--- src/rtl/rr_arbiter_8.sv ---
// Eight-way round-robin arbiter with registered one-hot grant and grant index.
// Optional per-tenure hold limit compiled in with `define ARB_HOLD_LIMIT_EN.
module rr_arbiter_8 #(
  parameter int unsigned MAX_HOLD = 8
) (
  input  logic       clk_i,
  input  logic       rst_n_i,
  input  logic       en_i,
  input  logic [7:0] req_i,
  output logic [7:0] gnt_o,
  output logic [2:0] gnt_idx_o,
  output logic       gnt_valid_o,
  output logic       preempt_o
);

  typedef enum logic {IDLE, GRANT} state_e;

  state_e     state_q, state_d;
  logic [2:0] idx_q, idx_d;
  logic [2:0] ptr_q, ptr_d;
  logic [7:0] gnt_q, gnt_d;
  logic       preempt_q, preempt_d;
  logic [2:0] pick;
  logic       found;
  logic       limit_hit;

  if (MAX_HOLD < 1 || MAX_HOLD > 255) begin : g_bad_max_hold
    $error("rr_arbiter_8: MAX_HOLD must be in 1..255");
  end

`ifdef ARB_HOLD_LIMIT_EN
  localparam int unsigned HW = $clog2(MAX_HOLD + 1);
  logic [HW-1:0] hold_q, hold_d;

  // hold_q counts completed grant cycles, so the last allowed cycle sees MAX_HOLD-1
  assign limit_hit = (hold_q == HW'(MAX_HOLD - 1));
`else
  assign limit_hit = 1'b0;
`endif

  // Descending scan so the requester closest to ptr_q wins.
  always_comb begin
    found = 1'b0;
    pick  = ptr_q;
    for (int k = 7; k >= 0; k--) begin
      if (req_i[ptr_q + 3'(k)]) begin
        found = 1'b1;
        pick  = ptr_q + 3'(k);
      end
    end
  end

  always_comb begin
    state_d   = state_q;
    idx_d     = idx_q;
    ptr_d     = ptr_q;
    gnt_d     = gnt_q;
    preempt_d = 1'b0;
`ifdef ARB_HOLD_LIMIT_EN
    hold_d    = hold_q;
`endif
    unique case (state_q)
      IDLE: begin
        gnt_d = 8'h00;
        if (en_i && found) begin
          idx_d   = pick;
          gnt_d   = 8'b1 << pick;
          state_d = GRANT;
`ifdef ARB_HOLD_LIMIT_EN
          hold_d  = '0;
`endif
        end
      end
      GRANT: begin
        if (!en_i || !req_i[idx_q] || limit_hit) begin
          gnt_d     = 8'h00;
          ptr_d     = idx_q + 3'd1;
          state_d   = IDLE;
          preempt_d = en_i && req_i[idx_q];
        end else begin
`ifdef ARB_HOLD_LIMIT_EN
          if (hold_q != '1) hold_d = hold_q + 1'b1;
`endif
        end
      end
      default: state_d = IDLE;
    endcase
  end

  always_ff @(posedge clk_i or negedge rst_n_i) begin
    if (!rst_n_i) begin
      state_q   <= IDLE;
      idx_q     <= 3'd0;
      ptr_q     <= 3'd0;
      gnt_q     <= 8'h00;
      preempt_q <= 1'b0;
    end else begin
      state_q   <= state_d;
      idx_q     <= idx_d;
      ptr_q     <= ptr_d;
      gnt_q     <= gnt_d;
      preempt_q <= preempt_d;
    end
  end

`ifdef ARB_HOLD_LIMIT_EN
  always_ff @(posedge clk_i or negedge rst_n_i) begin
    if (!rst_n_i) hold_q <= '0;
    else          hold_q <= hold_d;
  end
`endif

  assign gnt_o       = gnt_q;
  assign gnt_idx_o   = idx_q;
  assign gnt_valid_o = |gnt_q;
  assign preempt_o   = preempt_q;

endmodule

--- config.mk ---
export PLATFORM = asap7
export DESIGN_NAME = rr_arbiter_8
export DESIGN_NICKNAME = d
export VERILOG_FILES = /design/src/rtl/rr_arbiter_8.sv
export SDC_FILE = /design/constraint.sdc
export NUM_CORES = 1
export LEC_CHECK = 0
export BUFFER_PORTS_ARGS = -buffer_cell BUFx2_ASAP7_75t_R
export CAP_MARGIN = 20
export CORE_AREA = 1 1 10 10.2
export CORNER = TC
export CTS_CLUSTER_SIZE = 25
export DETAILED_ROUTE_END_ITERATION = 12
export DIE_AREA = 0 0 11 11.2
export PLACE_DENSITY = 0.47
export SLEW_MARGIN = 25
export SYNTH_ARGS = -nofsm -noshare
export SYNTH_HDL_FRONTEND = slang
export SYNTH_SLANG_ARGS = --single-unit
--- constraint.sdc ---
# times in ps, capacitances in fF
create_clock -name clk_i -period 355 [get_ports clk_i]
set_clock_uncertainty 15 [all_clocks]
set_input_delay 71 -clock clk_i [delete_from_list [all_inputs] [get_ports clk_i]]
set_output_delay 71 -clock clk_i [all_outputs]
set_load 2 [all_outputs]
# [Word level (Yosys, flattened, before mapping)]
# Cells that the tools add are included.
[word_totals] regBits=16 latchBits=0 ram_bits=0 mem_bits_ro=0 inputBits=11 output_inout_bits=13 memories=0
[op_classes] add_sub_neg=8 n_mul=0 n_div=0 magnitude_cmp=9 eq_ne=1 n_shift=1 muxes=42 bitwise=1 n_reduce_logical=8
[op_table] op="less-than comparator 3 x 4 -> 1 bit, second input constant" count=9
[op_table] op="binary-select mux 1 bit (select 3 bit)" count=9
[op_table] op="two-way mux 3 bit" count=8
[op_table] op="two-way mux 1 bit" count=21
[op_table] op="two-way mux 8 bit" count=2
[op_table] op="case mux 8 bit (2 select lines)" count=1
[op_table] op="adder 3 bit, second input constant" count=4
[op_table] op="OR reduction 8 bit" count=1
[op_table] op="<< shifter 1 x 3 -> 8 bit, first input constant" count=1
[op_table] op="adder 3 x 1 -> 3 bit, second input constant" count=2
[op_table] op="adder 3 x 2 -> 3 bit, second input constant" count=2
[op_table] op="AND reduction 2 bit" count=2
[op_table] op="logical AND 1 bit" count=2
[op_table] op="zero test 1 bit" count=2
[op_table] op="!= test 2 x 1 -> 1 bit, second input constant" count=1
[op_table] op="case mux 1 bit (2 select lines)" count=1
[op_table] op="logical OR 1 bit" count=1
[op_table] op="inverter 1 bit" count=1

# [Longest topological paths before layout]
# Gate-level depths: netlist (run 1).
[depth] ltp_word=14 depth_mapped=12 mapped_depth_nobuf=9

# [Worst setup path after synthesis (run 1)]
# Ideal clock, no wire load.
[synth_timing] path_type="register -> register" startpoint="reg ptr_q[2]" endpoint="reg gnt_q[2] (netlist: gnt_o[2])" setup_ps=21.2 arrival_time_ps=361.4 required_time_ps=318.8 setup_slack_ps=-42.6 path_stages_with_launch=10 n_path_buf=0 synth_period_minus_slack_ps=397.6 path_cell_list="DFFASRHQNx1 INVx1 XNOR2x2 OR3x2 AOI21x1 AO211x2 AO21x1 AND5x1 AO221x2 AO32x2"
[synth_between] elab_chain_cells=14
[synth_lines] item="from (decl)" line_no="20" source="logic [2:0] ptr_q, ptr_d;"
[synth_lines] item="from (signal assigned)" line_no="100" source="ptr_q <= ptr_d;"
[synth_lines] item="adder 3 bit" line_no="46, 48"
[synth_lines] item="binary-select mux 1 bit (select 3 bit)" line_no="46" source="if (req_i[ptr_q + 3'(k)]) begin"
[synth_lines] item="two-way mux 1 bit (implied by the code)" line_no="46"
[synth_lines] item="two-way mux 3 bit or two-way mux 1 bit (tied branches) (8 in a row)" line_no="46"
[synth_lines] item="<< shifter 1 x 3 -> 8 bit or logical AND 1 bit (tied branches)" line_no="67, 65"
[synth_lines] item="two-way mux 8 bit *" line_no="65" source="if (en_i && found) begin"
[synth_lines] item="case mux 8 bit (2 select lines) *" line_no="62" source="unique case (state_q)"
[synth_lines] item="to (signal assigned)" line_no="101" source="gnt_q <= gnt_d;"
[synth_lines] item="to (decl)" line_no="21" source="logic [7:0] gnt_q, gnt_d;"
# Every way passes the cells marked *; elsewhere a longest branch is shown, timed or not. The select of a mux whose other input is x is not followed.
# A chain may end at the register's enable or synchronous reset.

# [Worst setup path in the final report (run 1)]
[layout_timing] startpoint="reg ptr_q[1]" endpoint="reg gnt_q[3] (netlist: gnt_o[3])"
# Same word-level chain as after synthesis.

==> metrics.cfg, run 1 <==
[synth]
netlist_area_um2=23.8
synthAdderAreaFrac_pct=0
synth_comb_area_leader=compound AO/OA/AOI/OAI gates
ys_seq_elements=15
synth-compound-area-share_pct=33.2
postSynthCellCount=193
avgSynthCellArea_um2=0.123
ys_seq_area_share_pct=23.9
synthSimpleGateAreaFrac_pct=25.2
synth_xor_area_share_pct=6.20
ys_warn_count=1
synth_cell_types=40

[timing]
max_freq_ghz=2.47
drv_slew=0
setup_ws_ps=-50.1
hold_viol=0
fin_crit_sh_pct=114
finalSetupViolCount=12
relSlewSlack_pct=72.0
fin_crit_ps=405
worst_pin_slew_ps=89.7
rsz0062_at_grt=true

[routing]
firstDrtPassIters=3
drt-total-wl_um=533
top_layer=M5
ant_nets=0
vias=1950
wl_m3_um=274
drtIter0Drc=44
routedWlPerCell_um=1.64
wl_m2_um=223
drcViolationCount=0
m4_length_um=28
via_per_inst=6.00

[clock_network]
worstSkewPairLatency_ps=44
cts_inserted_buffers=3
clkSinkCount=15
cts-root-buf=BUFx2
clockBufferDepth=2
htree_levels=1
clk_pin_slew_ps=30
cts_tree=built

[layout]
nets=271
regArea_um2=5.69
drive_above_1_share_pct=51.7
multi_input_area_um2=15.3
syn_to_final_growth_pct=29.8
fillers=452
diodes=0

[critical_path]
worstPathRequired_ps=368
cp-start-kind=register
cp-end-kind=register
arrival_ps=418
worstSetupPathType=register to register
crit_fanout=15

[global_routing]
grt_pass1_wl_um=848
grt_max_degree=16
grt.total_usage_pct=5.33
grt_overflow=0
first_global_vias=1764

[worst_hold_path]
holdCritPathClass=input pin to async pin

[floorplan]
die_area_um2=123
initial_core_util_pct=29.7
die_x_um=11
die_h_um=11.2
io_pins=24
rows=33
core_um2=79.9

[outcome]
status=finished with violations
violations=negative setup slack

[run]
maxCapViolations=0

[placement]
dp_hpwl_um=460
portBuffers=22
gp_congestion=0.535
post-place-ws_ps=-45.7

## registers in the layout (all words and copies together), names as in the netlist
register and count:
state_q 1, gnt_o 8, gnt_idx_o 3, ptr_q 3
## cells in the final DEF (no fill, tap or decap), types with 3 or more instances in the layout
cell / n
AND2x2: 6
AND3x1: 3
AND4x1: 3
AO21x1: 8
AO32x1: 4
AO32x2: 4
AOI21x1: 4
BUFx2: 25
BUFx3: 29
BUFx6f: 7
DFFASRHQNx1: 15
INVx1: 26
NAND2x1: 13
NAND2x2: 4
NOR2x1: 7
OA211x2: 21
OA21x2: 11
OAI21x1: 6
OR2x2: 3
OR3x1: 12
OR3x2: 4
TIEHIx1: 15
XNOR2x2: 6
## worst max-delay path, cell delays in order (launching register included)
cell and delay (ps):
DFFASRHQNx1 65, BUFx6f 29, BUFx6f 25, NAND2x2 10, OA211x2 30, OR3x2 22, AND4x1 30, AO211x2 33
AO21x1 20, AND5x1 39, AO221x2 37, AO32x2 29
## per-stage QoR
step                TNS, ps  util, %  area (um^2)  cells  hold WS (ps)
detailed placement     -439     37.9         30.3    321          47.6
CTS                    -455     38.6         30.8    325          12.0
global placement       -428     37.9         30.3    321          47.5
global route           -591     38.6         30.8    325          12.1
finish                 -477     38.6         30.8    325          11.5
floorplan              -221        -         24.5    207          34.8
## cell families (layout without fill, tap and decap cells)
group,Yosys count,after routing
buffers and inverters,40,92
and+or+nand+nor,61,61
xor gates and xnor gates,9,9
AOI/OAI and AO/OA,66,66
other,2,16
DFF,15,15
## final timing paths
kind | from | to | slack, ps | cells after the start
setup / recovery | ptr_q[1] | gnt_o[3] | -50 | 11
hold / removal | rst_n_i | gnt_o[1] | 12 | 1
setup reg to reg | ptr_q[1] | gnt_o[3] | -50 | 11
hold reg to reg | state_q | state_q | 46 | 1
max in group asynchronous | rst_n_i | ptr_q[1] | 291 | 1
min in group clk_i | state_q | state_q | 46 | 1
## timing repair
action / 4_1_cts / 5_1_grt
pin swaps: 1 / 0
setup endpoints to repair: 12 / 12
endpoints found under the hold margin: 0 / 0
hold buffers: 0 / 0
setup buffers: 0 / 0
resized for setup: 2 / 0
## routing by layer
metal / vias to the layer above / GRT usage (%)
M2: 1087 / 11.9
M6: 0 / 0
M1: 796 / -
M3: 59 / 11.4
M4: 8 / 1.82
M5: 0 / 0.584
M7: - / 0
## cells in the mapped netlist, drive strengths merged
| cell type | n | area (um^2) |
|---|---|---|
| AO21 | 9 | 0.802 |
| OA21 | 11 | 1.12 |
| AO221 | 2 | 0.306 |
| OAI21 | 6 | 0.700 |
| AND3 | 3 | 0.262 |
| AOI21 | 4 | 0.467 |
| NAND2 | 17 | 1.72 |
| NAND3 | 1 | 0.160 |
| OR3 | 16 | 1.46 |
| OR2 | 3 | 0.262 |
| BUF | 11 | 1.34 |
| AND5 | 2 | 0.233 |
| AOI221 | 2 | 0.408 |
| TIELO | 1 | 0.0437 |
| TIEHI | 1 | 0.0437 |
| XOR2 | 1 | 0.160 |
| AO211 | 2 | 0.467 |
| NOR2 | 9 | 0.904 |
| AO32 | 8 | 0.991 |
| AND2 | 7 | 0.671 |
| XNOR2 | 8 | 1.31 |
| AO222 | 1 | 0.175 |
| INV | 29 | 1.30 |
| DFFASRHQN | 15 | 5.69 |
| AND4 | 3 | 0.306 |
| OA211 | 21 | 2.45 |
## area by class of cell
cell class              count  area share [%]
tie cells                  16            2.27
clock buffers               4            1.37
repair buffers             59            17.6
inverters                  29            4.35
flip-flops and latches     15            18.4
well taps                  66            6.24
multi-input cells         136            49.7
Power of run 1 is not shown: default switching activity piles up to over one toggle a cycle in this logic, so the estimate is an artifact.
==> run 2, diff against run 1 <==
Settings changed: BUFFER_PORTS_ARGS -buffer_cell BUFx2_ASAP7_75t_R to -buffer_cell BUFx4_ASAP7_75t_R.
==> run 2 against run 1 <==
- the flow still finishes with violations (negative setup slack)
- utilization rose by 1.6 points
- register-to-register slack improved by 3 ps
- non-clock buffer count rose by 7
- clock-buffer cell count did not move
- via count rose by 1.4%
- design area rose by 4.0%
- global-route usage rose by 0.086 points
- sequential share of layout area fell by 0.71 points
- largest cell class unchanged
- highest routed layer unchanged
==> metrics.cfg, run 2 (synthesis gave the netlist of run 1 again) <==
[global_routing]
first_global_vias=1784  ; +1.1%
grt_overflow=0  ; unchanged
grt_max_degree=16  ; unchanged
grt_pass1_wl_um=861  ; +1.5%
grt.total_usage_pct=5.42  ; +0.086 points

[routing]
vias=1978  ; +1.4%
via_per_inst=5.96  ; -0.70%
drtIter0Drc=25  ; -43%
ant_nets=0  ; unchanged
routedWlPerCell_um=1.60  ; -2.7%
drt-total-wl_um=530  ; -0.56%
firstDrtPassIters=2  ; -1
drcViolationCount=0  ; unchanged

[clock_network]
clockBufferDepth=2  ; unchanged
postCtsHoldBufs=0  ; unchanged
cts-root-buf=BUFx2
htree_levels=1  ; unchanged
cts_inserted_buffers=3  ; unchanged
clkSinkCount=15  ; unchanged
clk_pin_slew_ps=31  ; about the same
worstSkewPairLatency_ps=44  ; about the same
cts_resized=0  ; -2
cts_tree=built

[layout]
final_common_cell=BUFx3
nets=278  ; +2.6%
final_cell_mix=BUFx3 (34), INVx1 (27), BUFx4 (22), OA211x2 (21)
largest_reg_flops=8  ; unchanged
syn_to_final_growth_pct=35.1
diodes=0  ; unchanged
drive_above_1_share_pct=52.6  ; +0.89 points
stdcell_count=332  ; +2.2%

[critical_path]
crit_fanout=14  ; -1
crit_path_frequent_cell=BUFx6f
max_stage_delay_ps=64  ; about the same
cp-start-kind=register
r2r_cells=11  ; unchanged
cp-end-kind=register
path_cells=BUFx6f, BUFx6f, NAND2x2, OA211x2, OR3x2, AND4x1, AO211x2, AO21x1, AND5x1, AO221x2, AO32x2
critPathSlowestCell=DFFASRHQNx1
arrival_ps=416  ; -3 ps
worstPathRequired_ps=369  ; about the same
worstSetupPathType=register to register

[worst_hold_path]
holdCritPathClass=input pin to async pin

[outcome]
status=finished with violations
violations=negative setup slack

[timing]
fin_setup_tns_ps=-450  ; +27.1 ps
max_freq_ghz=2.49  ; +0.68%
setup_ws_ps=-47.3  ; +2.73 ps
fin_crit_sh_pct=113  ; -0.77 points
holdWs_ps=8.86  ; -2.66 ps
fin_crit_ps=402  ; -2.73 ps
hold_viol=0  ; unchanged
rsz0062_at_grt=true
relSlewSlack_pct=71.0  ; -0.96 points
finalSetupViolCount=12  ; unchanged
worst_pin_slew_ps=92.8  ; +3.06 ps
drv_slew=0  ; unchanged

[floorplan]
io_pins=24  ; unchanged
core_um2=79.9  ; unchanged
die_area_um2=123  ; unchanged
rows=33  ; unchanged
die_x_um=11  ; unchanged
initial_core_util_pct=29.7  ; unchanged
die_h_um=11.2  ; unchanged

[placement]
dp_hpwl_um=461  ; +0.39%
post-place-ws_ps=-45.4  ; +0.305 ps
dp_cells=325  ; +1.2%
gp_congestion=0.536  ; about the same
portBuffers=22  ; unchanged

[run]
maxCapViolations=0  ; unchanged

## run 2: changes by cell type in the layout (fill, tap and decap cells not counted), sizes merged
cell / change
BUF: +7
## run 2: final timing paths
check,from,endpoint,slack [ps]
min in group clk_i,state_q,state_q,46
hold reg to reg,state_q,state_q,46
hold / removal,rst_n_i,gnt_o[5],9
max in group asynchronous,rst_n_i,ptr_q[0],299
setup reg to reg,ptr_q[1],gnt_o[7],-47
setup / recovery,ptr_q[1],gnt_o[7],-47
## run 2: layer usage
layer	routed length (um)	up-vias	GRT usage, %
M7	0	-	0
M6	0	0	0
M5	6	0	0.618
M4	30	8	1.72
M3	273	60	12.1
M2	219	1100	11.5
M1	-	810	-
## run 2: through the flow
step	utilization, %	cell area, um^2
after floorplan	-	24.5
after global placement	39.2	31.3
after global routing	40.2	32.1
after CTS	40.2	32.1
final	40.2	32.1
after detailed placement	39.2	31.3
## run 2: final cells by class
type	instances	area, um^2
multi-input cells	136	15.3
repair buffers	66	6.68
clock buffers	4	0.423
well taps	66	1.92
flip-flops and latches	15	5.69
fillers	432	47.8
tie cells	16	0.700
inverters	29	1.33
## run 2: critical path, delay by kind of cell (launching register included)
kind                   cells  cell delay (ps)
AOI/OAI and AO/OA          5              149
and+or+nand+nor            4              103
DFF                        1               64
buffers and inverters      2               53
## run 2: timing repair
action / 4_1_cts / 5_1_grt
pin swaps: 1 / 0
setup endpoints to repair: 12 / 12
setup buffers: 3 / 0
Power of run 2 is left out for the same reason.
